`config.mk`:
```
export PLATFORM = ihp-sg13g2
export DESIGN_NAME = gpr_scoreboard
export DESIGN_NICKNAME = d
export VERILOG_FILES = /design/src/rtl/gpr_scoreboard.sv
export SDC_FILE = /design/constraint.sdc
export NUM_CORES = 1
export LEC_CHECK = 0
export BUFFER_PORTS_ARGS = -buffer_cell sg13g2_buf_2
export CAP_MARGIN = 10
export CORE_MARGIN = 20
export CORE_UTILIZATION = 23
export CTS_BUF_LIST = sg13g2_buf_2
export DETAILED_ROUTE_END_ITERATION = 7
export PLACE_DENSITY = 0.39
export SLEW_MARGIN = 10
export SYNTH_ARGS = -nofsm -noshare
export SYNTH_HDL_FRONTEND = slang
export SYNTH_SLANG_ARGS = --single-unit
```
`constraint.sdc`:
```
create_clock -name clk -period 1.6 [get_ports clk]
set_input_delay 0.16 -clock clk [delete_from_list [all_inputs] [get_ports clk]]
set_output_delay 0.16 -clock clk [all_outputs]
set_load 0.005 [all_outputs]
```
`src/rtl/gpr_scoreboard.sv`:
```
`default_nettype none
// ============================================================================
//  Module      : gpr_scoreboard
//  Description : General-purpose register file with a per-register busy
//                (pending-write) scoreboard. After reset a CLEAR sequence
//                zeroes one register per cycle. The ports become usable only
//                once ready is high.
//                Build option: define GPR_BYPASS_EN so that a same-cycle
//                write is forwarded to the read ports.
//  Revision    : 1.0  initial release
// ============================================================================
module gpr_scoreboard #(
    parameter  int XLEN     = 32,
    parameter  int NREG     = 32,
    parameter  int ZERO_REG = 1,
    localparam int AW       = $clog2(NREG)
) (
    input  logic            clk,
    input  logic            rst,
    output logic            ready,
    input  logic [AW-1:0]   rs1,
    input  logic [AW-1:0]   rs2,
    output logic [XLEN-1:0] rrs1,
    output logic [XLEN-1:0] rrs2,
    output logic            busy1,
    output logic            busy2,
    input  logic [AW-1:0]   rd,
    input  logic [XLEN-1:0] rrd,
    input  logic            we,
    input  logic            alloc_en,
    input  logic [AW-1:0]   alloc_rd
);

    localparam logic [0:0]    c_ST_CLEAR = 1'b0;
    localparam logic [0:0]    c_ST_RUN   = 1'b1;
    localparam logic [AW-1:0] c_IDX_LAST = AW'(NREG - 1);

    logic [0:0]      r_state;
    logic [AW-1:0]   r_idx;
    logic [XLEN-1:0] r_mem [NREG];
    logic [NREG-1:0] r_busy;

    logic w_run;
    logic w_rd_ok;
    logic w_alloc_ok;
    logic w_wr_hit;
    logic w_alloc_hit;
    logic w_rs1_zero;
    logic w_rs2_zero;

    // Register 0 is excluded from writes and allocations when it is hardwired.
    assign w_run       = (r_state == c_ST_RUN);
    assign w_rd_ok     = (ZERO_REG == 0) || (rd != '0);
    assign w_alloc_ok  = (ZERO_REG == 0) || (alloc_rd != '0);
    assign w_wr_hit    = we && w_run && w_rd_ok;
    assign w_alloc_hit = alloc_en && w_run && w_alloc_ok;
    assign w_rs1_zero  = (ZERO_REG != 0) && (rs1 == '0);
    assign w_rs2_zero  = (ZERO_REG != 0) && (rs2 == '0);
    assign ready       = w_run;

    // Control FSM: walk idx through every register, then enter RUN.
    always_ff @(posedge clk) begin
        if (rst) begin
            r_state <= c_ST_CLEAR;
            r_idx   <= '0;
        end else if (r_state == c_ST_CLEAR) begin
            if (r_idx == c_IDX_LAST) begin
                r_state <= c_ST_RUN;
                r_idx   <= '0;
            end else begin
                r_idx <= r_idx + 1'b1;
            end
        end
    end

    // Storage: zeroed one entry per cycle during CLEAR, written in RUN.
    always_ff @(posedge clk) begin
        if (r_state == c_ST_CLEAR) begin
            r_mem[r_idx] <= '0;
        end else if (!rst && w_wr_hit) begin
            r_mem[rd] <= rrd;
        end
    end

    // Busy bits: a write clears, an allocation sets; the allocation is
    // assigned last so it wins when both target the same register.
    always_ff @(posedge clk) begin
        if (r_state == c_ST_CLEAR) begin
            r_busy[r_idx] <= 1'b0;
        end else if (!rst) begin
            if (w_wr_hit) begin
                r_busy[rd] <= 1'b0;
            end
            if (w_alloc_hit) begin
                r_busy[alloc_rd] <= 1'b1;
            end
        end
    end

    // Read ports: all zero until ready; a write landing this cycle hides
    // the busy bit, and optionally forwards its data.
    always_comb begin
        rrs1  = '0;
        rrs2  = '0;
        busy1 = 1'b0;
        busy2 = 1'b0;
        if (w_run) begin
`ifdef GPR_BYPASS_EN
            rrs1 = (w_wr_hit && (rd == rs1)) ? rrd : r_mem[rs1];
            rrs2 = (w_wr_hit && (rd == rs2)) ? rrd : r_mem[rs2];
`else
            rrs1 = r_mem[rs1];
            rrs2 = r_mem[rs2];
`endif
            if (w_rs1_zero) begin
                rrs1 = '0;
            end
            if (w_rs2_zero) begin
                rrs2 = '0;
            end
            busy1 = r_busy[rs1] && !(w_wr_hit && (rd == rs1)) && !w_rs1_zero;
            busy2 = r_busy[rs2] && !(w_wr_hit && (rd == rs2)) && !w_rs2_zero;
        end
    end

endmodule
`default_nettype wire

```
==> results of run 1 <==
==> state kept, by name (all words and copies together), names as in the netlist <==
| register | count |
|---|---|
| r_busy | 32 |
| r_mem | 1024 |
| r_idx | 5 |
| ready | 1 |
==> area by class of cell <==
cell class              count  share of cell area [%]
repair buffers           1680                   21.41
clock inverters           113                  0.4490
inverters                  45                  0.1776
flip-flops and latches   1062                   35.87
multi-input cells        2858                   34.28
tie cells                1062                   5.313
clock buffers             401                   2.508
==> worst paths after layout <==
check	startpoint	end	slack, ns	depth (start not counted)
max	ready	rrs1[25]	-0.92	11
min reg2reg	r_mem[0][7]	r_mem[0][7]	0.29	1
min	rd[3]	r_mem[6][9]	0.21	8
max reg2reg	ready	r_mem[19][28]	-0.20	13
==> through the flow <==
| step | cells | power, µW | cell area, µm² | hold slack, ns | util [%] |
|---|---|---|---|---|---|
| after global routing | 7221 | 55280 | 145100 | 0.01131 | 30.51 |
| after detailed placement | 6449 | 40730 | 131700 | 0.2795 | 27.69 |
| after floorplan | 5586 | 38940 | 117700 | 0.2624 | - |
| after CTS | 7174 | 53550 | 143000 | 0.003738 | 30.07 |
| after global placement | 6448 | 40740 | 131700 | 0.2768 | 27.69 |
| final | 7221 | 53680 | 145100 | 0.2050 | 30.51 |
==> power by group through the flow <==
| stage | sequential [µW] | clock [µW] | combinational (µW) |
|---|---|---|---|
| 3_3_place_gp | 36300 | 0 | 4430 |
| 5_1_grt | 35700 | 14700 | 4940 |
| 2_1_floorplan | 36300 | 0 | 2640 |
| 4_1_cts | 35700 | 13200 | 4600 |
| 3_5_place_dp | 36300 | 0 | 4420 |
| 6_report | 35700 | 13300 | 4640 |
==> worst reg2reg max path, stage by stage, from the launching register on <==
cell,delay [ns]
dfrbpq_2,0.22
buf_8,0.09
buf_1,0.08
buf_8,0.08
nand2_2,0.06
nor2_2,0.08
a22oi_1,0.16
buf_8,0.13
buf_8,0.07
nor3_2,0.18
buf_16,0.15
buf_8,0.10
buf_4,0.10
mux2_1,0.15
==> logic make-up after synthesis <==
| kind of cell | count (synthesis) | share of synthesized area, % |
|---|---|---|
| flip-flops | 1062 | 47.29 |
| XOR/XNOR | 14 | 0.1847 |
| multiplexers | 1583 | 33.85 |
| AO/OA/AOI/OAI | 490 | 4.544 |
| other | 1 | 0.006597 |
| buffers and inverters | 604 | 7.746 |
| AND/OR/NAND/NOR | 771 | 6.374 |
==> Yosys cell counts, types with 7 or more instances <==
library cell  number
nand2b_1         184
a221oi_1          51
a22oi_1           92
mux4_1           427
a21o_1            28
buf_1             97
nor3_1            27
nor4_1            17
a21oi_1           65
or2_1              9
xor2_1            10
nor3_2            14
or4_1              7
nand4_1           47
o21ai_1          252
dfrbpq_1        1062
nand3_1           53
buf_4            184
buf_8             99
nand2_1           82
mux2_1          1156
and3_1            14
nand2b_2          10
and2_1           102
inv_1             45
buf_2            153
nor2b_1           55
nor2_1           135
buf_16            26
==> layer usage <==
layer / GRT usage (%) / vias up / part of all wire, %
Metal1: - / 22210 / -
Metal3: 15.46 / 595 / 49
Metal5: 0 / - / 0.034
Metal4: 0.3018 / 15 / 1.8
Metal2: 18.74 / 20950 / 49
==> repair_timing <==
item / 4_1_cts / 5_1_grt
hold buffers: 96 / 13
gates resized for setup: 382 / 170
setup endpoints to repair: 971 / 1099
hold endpoints to repair: 1029 / 14
setup buffers: 134 / 57
pin swaps: 95 / 60
==> metrics.csv, run 1 <==
stage,metric,value,unit
pwr,swShare,19.18,%
final_layout,nFillCells,30740,
yosys,yosys_warnings,1,
sta,final-setup-viol-count,1006,
hold_path,hold_class,in -> reg,
yosys,yosysTopAreaCellShare,47.29,%
placed_design,hpwl,281200,µm
detailed_routing,drc,0,
die,rows,182,
detailed_routing,avgViaCountPerCell,6.062,
die,start_util,23.14,%
yosys,netlist_area,0.1100,mm²
run_status,violations,"fanout limit, setup timing",
clock_network,cts_sinks,1062,
global_route,antenna_found_initial,5,
setup_path,worstSetupStartpointType,flip-flop,
setup_path,crit_path_top_delay_cell,nand4_1,
setup_path,cp_max_fo,6,
setup_path,crit_top_cell,buf_8,
pwr,p_seq_share,66.6,%
die,die_w,731.6,µm
sta,final_max_slew_viol_count,0,
pwr,p_switching,10300,µW
clock_network,clk_pin_slew,0.06,ns
placed_design,gp_congestion,0.4715,
sta,period_share,157.4,%
global_route,grt_pass1_wl,486600,µm
final_layout,antennaDiodeCount,0,
run_status,status,"finished, violations left",
setup_path,cp_data_arrival_time,2.36,ns
setup_path,critical_path_class,reg -> out,
detailed_routing,drt-initial-drc-count,1980,
yosys,ys.flop_type,dfrbpq_1,
sta,worst_pin_slew,0.4894,ns
setup_path,crit_buf_inv,7,
pwr,ir_drop,15960,µV
setup_path,crit_path_end_kind,primary output,
clock_network,cts_tree,done,
yosys,synth_top_cell_by_area,dfrbpq_1,
sta,clock_skew,0.05832,ns
clock_network,clockRootBuffer,buf_2,
detailed_routing,wl_per_cell,50.44,µm
global_route,globalRoute.totalOverflow,0,
die,die_y,731.6,µm
sta,fmax,0.3971,GHz
detailed_routing,dr_wl_metal3,178500,µm
sta,drv_fanout,1,
die,nWellTaps,0,
pwr,clock_power_share,24.8,%
global_route,grt_max_degree,17,
sta,rsz0062_at_grt,yes,
sta,finalSetupTns,-131.26,ns
pwr,comb_power_share,8.7,%
final_layout,layout_commonest_cell,mux2_1,
final_layout,nets,7132,
global_route,grt_pass1_vias,47830,
sta,relSlewSlack,80.48,%
pwr,power_density,370.0,mW/mm²
die,ios,123,
yosys,ys_types,40,
setup_path,cp.required,1.44,ns
detailed_routing,dr_wl_metal4,6632,µm
setup_path,worst_path_largest_cell_delay,0.29,ns
pwr,p_leak,21.75,µW
flow_run,drv_cap,0,
sta,hold_viol,0,
placed_design,place_ws,-0.6715,ns
yosys,synth-seq-cells,1062,
yosys,yosysSeqAreaShare,47.29,%
setup_path,worstPathCellList,buf_8 -> inv_8 -> buf_16 -> nor2_2 -> buf_2 -> and2_2 -> buf_8 -> o21ai_1 -> nand4_1 -> buf_4 -> buf_8,
die,dieArea,0.5353,mm²
detailed_routing,vias,43770,
clock_network,htree_num_levels,6,
detailed_routing,wl,364200,µm
clock_network,clock_latency,0.96,ns
global_route,grt_usage,8.562,%
setup_path,crit_family,buffers and inverters,
clock_network,clk_path_buf_depth,4,
pwr,intPower,43360,µW
yosys,synth.avg_cell_area,24.31,µm²
final_layout,seqCellArea,0.05203,mm²
final_layout,syn_to_final_growth,31.85,%
die,core_area,0.4755,mm²
yosys,netlist_top_cells_area,"dfrbpq_1, mux2_1, mux4_1",
final_layout,drive_above_1_share,22.93,%
placed_design,io_buffers,122,
detailed_routing,dr.pass1.iters,5,
sta,fin_ws,-0.9181,ns
clock_network,cts_buffers,367,
detailed_routing,drtAntennaViolNets,0,
sta,period_needed,2.518,ns
final_layout,mostFrequentLayoutCells,"mux2_1, tiehi, dfrbpq_1, buf_2, buf_1",
final_layout,multi_input_area,0.04973,mm²
detailed_routing,metal2_length,179000,µm
yosys,synthCells,4525,
Power figures use the tool's default switching activity.
==> inputs of run 2 (changes only) <==
PLACE_DENSITY = default   (was 0.39)
==> run 2 against run 1 <==
  * The run still ends with fanout limit, setup timing unresolved
  * Non-clock buffer count is 164 lower
  * Sequential share of layout area is 1.7 points higher
  * Global-route usage down 1.2 points
  * Register-to-register slack lost 0.07 ns
  * Clock skew rose by 0.017 ns
  * Routed wire length is 13% lower
  * Critical path type unchanged
  * Critical endpoint is now rrs1[12]
==> metrics.csv, run 2 (synthesis gave the netlist of run 1 again) <==
stage,metric,value,unit,change
final_layout,nets,6940,,-2.7%
detailed_routing,drc,0,,unchanged
final_layout,drive_above_1_share,21.06,%,-1.9 points
detailed_routing,wl_per_cell,45.09,µm,-11%
setup_path,worstSetupStartpointType,flip-flop,,
clock_network,cts_tree,done,,
setup_path,cp.required,1.44,ns,about the same
final_layout,antennaDiodeCount,0,,unchanged
global_route,grt_pass1_wl,436300,µm,-10%
sta,period_share,157.0,%,-0.38 points
sta,clock_skew,0.07532,ns,+0.01700 ns
placed_design,hpwl,245900,µm,-13%
final_layout,regMostFlops,r_mem,,
setup_path,cp_data_arrival_time,2.35,ns,about the same
sta,fmax,0.3981,GHz,+0.24%
setup_path,cp_max_fo,3,,-3
run_status,violations,"fanout limit, setup timing",,
pwr,p_leak,22.07,µW,+1.5%
clock_network,clockRootBuffer,buf_2,,
setup_path,crit_top_cell,buf_8,,
final_layout,largest_register_ffs,1024,,unchanged
setup_path,crit_buf_inv,6,,-1
detailed_routing,wl,316700,µm,-13%
detailed_routing,drtAntennaViolNets,0,,unchanged
die,core_area,0.4755,mm²,unchanged
detailed_routing,dr.pass1.iters,5,,unchanged
setup_path,crit_family,buffers and inverters,,
sta,worst_pin_slew,0.5240,ns,+0.03465 ns
sta,hold_viol,0,,unchanged
global_route,antenna_found_initial,6,,+1
flow_run,drv_cap,0,,unchanged
die,start_util,23.14,%,unchanged
hold_path,hold_class,in -> reg,,
final_layout,nFillCells,30670,,-0.22%
final_layout,mostFrequentLayoutCells,"mux2_1, tiehi, dfrbpq_1, buf_2, buf_8",,
run_status,status,"finished, violations left",,
placed_design,gp_congestion,0.5036,,+6.8%
setup_path,worstPathCellList,buf_8 -> o21ai_1 -> nand2b_1 -> buf_8 -> buf_1 -> buf_8 -> o21ai_1 -> buf_8 -> buf_8,,
clock_network,clk_pin_slew,0.07,ns,about the same
pwr,power_density,377.2,mW/mm²,+1.9%
die,ios,123,,unchanged
final_layout,reg_top3,"r_mem: 1024 flops, r_busy: 32 flops, r_idx: 5 flops",,
sta,final-setup-viol-count,996,,-0.99%
sta,final_max_slew_viol_count,0,,unchanged
sta,rsz0062_at_grt,yes,,
detailed_routing,avgViaCountPerCell,6.374,,+5.1%
die,rows,182,,unchanged
sta,fin_ws,-0.9120,ns,+0.006112 ns
die,dieArea,0.5353,mm²,unchanged
pwr,total_power,52250,µW,-2.7%
placed_design,place_area,0.1300,mm²,-1.3%
detailed_routing,drt-initial-drc-count,2813,,+42%
sta,relSlewSlack,79.10,%,-1.4 points
die,die_w,731.6,µm,unchanged
sta,period_needed,2.512,ns,-0.006112 ns
clock_network,clk_path_buf_depth,4,,unchanged
clock_network,htree_num_levels,6,,unchanged
setup_path,critical_path_class,reg -> out,,
placed_design,place_ws,-0.7147,ns,-0.04317 ns
final_layout,syn_to_final_growth,25.90,%,
global_route,grt_usage,7.367,%,-1.2 points
pwr,ir_drop,15370,µV,-3.7%
setup_path,worst_path_largest_cell_delay,0.34,ns,+0.05 ns
clock_network,cts_buffers,339,,-7.6%
sta,fin_hold_ws,0.2039,ns,-0.001132 ns
setup_path,crit_path_end_kind,primary output,,
setup_path,crit_path_top_delay_cell,o21ai_1,,
global_route,globalRoute.totalOverflow,0,,unchanged
global_route,grt_max_degree,17,,unchanged
clock_network,clock_latency,0.89,ns,-0.07 ns
clock_network,cts_sinks,1062,,unchanged
global_route,grt_pass1_vias,46910,,-1.9%
detailed_routing,vias,44770,,+2.3%
final_layout,layout_commonest_cell,mux2_1,,
die,die_y,731.6,µm,unchanged
placed_design,io_buffers,122,,unchanged
final_layout,fin_area,0.1385,mm²,-4.5%
die,nWellTaps,0,,unchanged
sta,drv_fanout,1,,unchanged
## run 2: tightest hold or removal path: cells and delay by family
kind	cells	cell delay (ns)
buf+inv	4	0.74
simple gates	2	0.16
## run 2: routing by layer
layer   track usage, %  wire [µm]  part of all wire [%]  up-vias
Metal5         0.04937        636                  0.20        -
Metal4          0.3875       9989                   3.2       42
Metal3           13.07     152500                    48     1158
Metal2           16.22     153600                    49    21740
Metal1               -          -                     -    21830
## run 2: stage by stage
stage               std cells  setup TNS (ns)  util, %
floorplan                5586               0        -
global placement         6385          -44.28    27.33
detailed placement       6388          -54.50    27.34
CTS                      6972         -136.37    28.70
global route             7024         -294.06    29.13
finish                   7024         -173.53    29.13
## run 2: repair_timing
| item | 4_1_cts | 5_1_grt |
|---|---|---|
| endpoints found under the setup margin | 844 | 1044 |
| gates resized for setup | 143 | 130 |
| pin swaps | 41 | 38 |
| setup buffers | 36 | 38 |
| hold endpoints to repair | 1029 | 370 |
| hold buffers | 74 | 25 |
## run 2: area by class of cell
type	instances	area (µm²)	share of cell area [%]
clock buffer	345	3130	2.260
clock inverter	136	783.8	0.5659
inverter	45	257.6	0.1860
multi-input combinational	2858	49660	35.85
sequential	1062	52040	37.57
tie	1062	7708	5.565
timing repair buffer	1516	24940	18.00
## run 2: where the power goes
| group | switching (µW) | internal [µW] |
|---|---|---|
| combinational | 2030 | 2430 |
| sequential | 31.2 | 35700 |
| clock | 7540 | 4530 |
| total | 9600 | 42600 |
## run 2: worst paths after layout
path	startpoint	cells past startpoint	slack, ns	endpoint
worst max-delay path	ready	9	-0.91	rrs1[12]
worst min-delay path	rst	6	0.20	r_busy[13]
worst max register to register	ready	12	-0.27	r_mem[17][20]
worst min register to register	r_mem[0][1]	1	0.30	r_mem[0][1]
==> inputs of run 3 (changes only) <==
CTS_BUF_LIST = sg13g2_buf_8 sg13g2_buf_16   (was sg13g2_buf_2)
PLACE_DENSITY = 0.38   (was default)
==> run 3 against run 2 <==
  * The run still ends with fanout limit, setup timing unresolved
  * Via count shrank 6.0%
  * Design area grew 3.1%
  * First-iteration DRC count shrank 31%
  * Count of clock-buffer cells in the layout shrank 158
  * Critical path depth grew 2
  * Global-route usage grew 1.1 points
  * Critical endpoint is now rrs1[26]
  * Clock skew shrank 0.050 ns
  * Sequential share of layout area shrank 1.1 points
  * Worst hold slack gained 0.044 ns
  * Non-clock buffer count shrank 17
  * Power grew 28%
  * Maximum frequency grew 17%
==> metrics.csv, run 3 (synthesis gave the netlist of run 1 again) <==
stage,metric,value,unit,change
run_status,status,"finished, violations left",,
run_status,violations,"fanout limit, setup timing",,
global_route,grt_pass1_vias,46090,,-1.7%
setup_path,reg2reg_depth,12,,unchanged
setup_path,cp.required,1.44,ns,about the same
global_route,grt_pass1_wl,477400,µm,+9.4%
sta,period_share,134.0,%,-23 points
pwr,swShare,17.05,%,-1.3 points
clock_network,cts_sinks,1062,,unchanged
die,die_y,731.6,µm,unchanged
setup_path,worstSetupStartpointType,flip-flop,,
final_layout,nFillCells,30570,,-0.35%
clock_network,cts_tree,done,,
clock_network,clock_latency,0.46,ns,-0.43 ns
clock_network,htree_num_levels,5,,-1
global_route,grt_max_degree,17,,unchanged
sta,relSlewSlack,79.22,%,+0.12 points
detailed_routing,drt-initial-drc-count,1935,,-31%
final_layout,syn_to_final_growth,29.75,%,
hold_path,hold_class,in -> reg,,
clock_network,cts_buffers,182,,-46%
detailed_routing,vias,42090,,-6.0%
setup_path,crit_path_end_kind,primary output,,
global_route,grt_usage,8.430,%,+1.1 points
setup_path,critical_path_class,reg -> out,,
die,nWellTaps,0,,unchanged
detailed_routing,dr_wl_metal3,175800,µm,+15%
sta,worst_pin_slew,0.5211,ns,-0.002968 ns
flow_run,drv_cap,0,,unchanged
detailed_routing,drc,0,,unchanged
final_layout,finalNonFillerCells,6715,,-4.4%
sta,drv_fanout,1,,unchanged
placed_design,io_buffers,122,,unchanged
setup_path,cp_max_fo,4,,+1
final_layout,reg_top3,"r_mem: 1024 flops, r_busy: 32 flops, r_idx: 5 flops",,
sta,final_max_slew_viol_count,0,,unchanged
final_layout,nets,6766,,-2.5%
pwr,p_switching,11400,µW,+19%
sta,clock_skew,0.02539,ns,-0.04993 ns
clock_network,clk_path_buf_depth,4,,unchanged
pwr,ir_drop,7970,µV,-48%
detailed_routing,dr.pass1.iters,5,,unchanged
sta,period_needed,2.144,ns,-0.3675 ns
detailed_routing,avgViaCountPerCell,6.269,,-1.6%
placed_design,gp_congestion,0.4709,,-6.5%
detailed_routing,dr_wl_metal4,3836,µm,-62%
die,ios,123,,unchanged
hold_path,hold_path_depth,6,,unchanged
sta,hold_viol,0,,unchanged
final_layout,antennaDiodeCount,0,,unchanged
die,start_util,23.14,%,unchanged
die,dieArea,0.5353,mm²,unchanged
die,core_area,0.4755,mm²,unchanged
sta,fmax,0.4663,GHz,+17%
clock_network,clockRootBuffer,buf_16,,
final_layout,drive_above_1_share,19.54,%,-1.5 points
final_layout,mostFrequentLayoutCells,"mux2_1, tiehi, dfrbpq_1, mux4_1, buf_8",,
pwr,power_density,468.4,mW/mm²,+24%
global_route,antenna_found_initial,3,,-3
pwr,intPower,55440,µW,+30%
setup_path,cp_data_arrival_time,1.98,ns,-0.37 ns
pwr,p_seq_share,53.9,%,-14 points
setup_path,crit_path_top_delay_cell,nand4_1,,
die,die_w,731.6,µm,unchanged
clock_network,clk_pin_slew,0.03,ns,-0.04 ns
pwr,clock_power_share,39.4,%,+16 points
global_route,globalRoute.totalOverflow,0,,unchanged
sta,final-setup-viol-count,1000,,+0.40%
detailed_routing,wl_per_cell,53.29,µm,+18%
setup_path,worst_path_largest_cell_delay,0.34,ns,about the same
detailed_routing,drtAntennaViolNets,0,,unchanged
sta,rsz0062_at_grt,yes,,
detailed_routing,metal2_length,178200,µm,+16%
sta,fin_ws,-0.5445,ns,+0.3675 ns
final_layout,layout_commonest_cell,mux2_1,,
sta,finalSetupTns,-133.54,ns,+40.00 ns
final_layout,largest_register_ffs,1024,,unchanged
placed_design,hpwl,281000,µm,+14%
die,rows,182,,unchanged
pwr,p_leak,21.95,µW,-0.55%
final_layout,regMostFlops,r_mem,,
placed_design,placed_cells,6447,,+0.92%
detailed_routing,wl,357900,µm,+13%
pwr,comb_power_share,6.8,%,-1.7 points
setup_path,worstPathCellList,buf_8 -> buf_16 -> buf_1 -> buf_16 -> nor2b_2 -> and2_2 -> buf_8 -> o21ai_1 -> nand4_1 -> buf_4 -> buf_2,,
[run 3: cell count changes in the layout (fill, tap and decap cells not counted), moves of 23 or more]
cell	delta
buf_16	+206
buf_8	-35
buf_2	-326
dlygate4sd3_1	-56
inv_1	-110
inv_2	-23
[run 3: through the flow]
stage / power [µW] / hold WS [ns] / instance area (µm²) / worst slack (ns) / util, %
2_1_floorplan: 38940 / 0.2624 / 117700 / 0.09370 / -
3_3_place_gp: 40760 / 0.2765 / 132300 / -0.7296 / 27.82
3_5_place_dp: 40750 / 0.2773 / 132300 / -0.6728 / 27.82
4_1_cts: 67080 / 0.02772 / 142300 / -0.9009 / 29.92
5_1_grt: 68430 / 0.03658 / 142700 / -0.9541 / 30.02
6_report: 66860 / 0.2474 / 142700 / -0.5445 / 30.02
[run 3: critical path: cells and delay by family (launching register included)]
family | cells | cell delay (ns)
AO/OA/AOI/OAI | 1 | 0.04
AND/OR/NAND/NOR | 3 | 0.57
buffers and inverters | 7 | 0.73
flip-flops | 1 | 0.19
[run 3: power by group through the flow]
stage | Combinational [µW] | Sequential, µW | Clock, µW
floorplan | 2640 | 36300 | 0
CTS | 4520 | 36000 | 26500
global placement | 4450 | 36300 | 0
global route | 4820 | 36000 | 27600
detailed placement | 4440 | 36300 | 0
finish | 4520 | 36000 | 26300
[run 3: final timing paths]
kind | slack (ns) | endpoint | from
setup / recovery | -0.54 | rrs1[26] | ready
hold / removal | 0.25 | r_busy[16] | rd[1]
setup reg to reg | -0.23 | r_mem[11][8] | ready
hold reg to reg | 0.29 | r_mem[0][27] | r_mem[0][27]
[run 3: layout make-up]
type | count | area (µm²) | share of cell area [%]
sequential | 1062 | 52030 | 36.45
multi-input combinational | 2858 | 49620 | 34.76
timing repair buffer | 1499 | 24650 | 17.27
clock buffer | 187 | 8482 | 5.942
tie | 1062 | 7708 | 5.400
inverter | 45 | 246.8 | 0.1729
clock inverter | 2 | 10.89 | 0.007627
[run 3: routing by layer]
| layer | GRT usage (%) | up-vias | share of wire (%) |
|---|---|---|---|
| Metal5 | 0 | - | 0.015 |
| Metal2 | 18.68 | 20230 | 50 |
| Metal4 | 0.07281 | 7 | 1.1 |
| Metal3 | 15.22 | 443 | 49 |
| Metal1 | - | 21420 | - |
[run 3: timing repair]
| item | 4_1_cts | 5_1_grt |
|---|---|---|
| hold buffers | 43 | 0 |
| gates resized for setup | 93 | 37 |
| endpoints found under the hold margin | 467 | 0 |
| setup buffers | 19 | 21 |
| setup endpoints to repair | 1003 | 1094 |
| pin swaps | 35 | 15 |
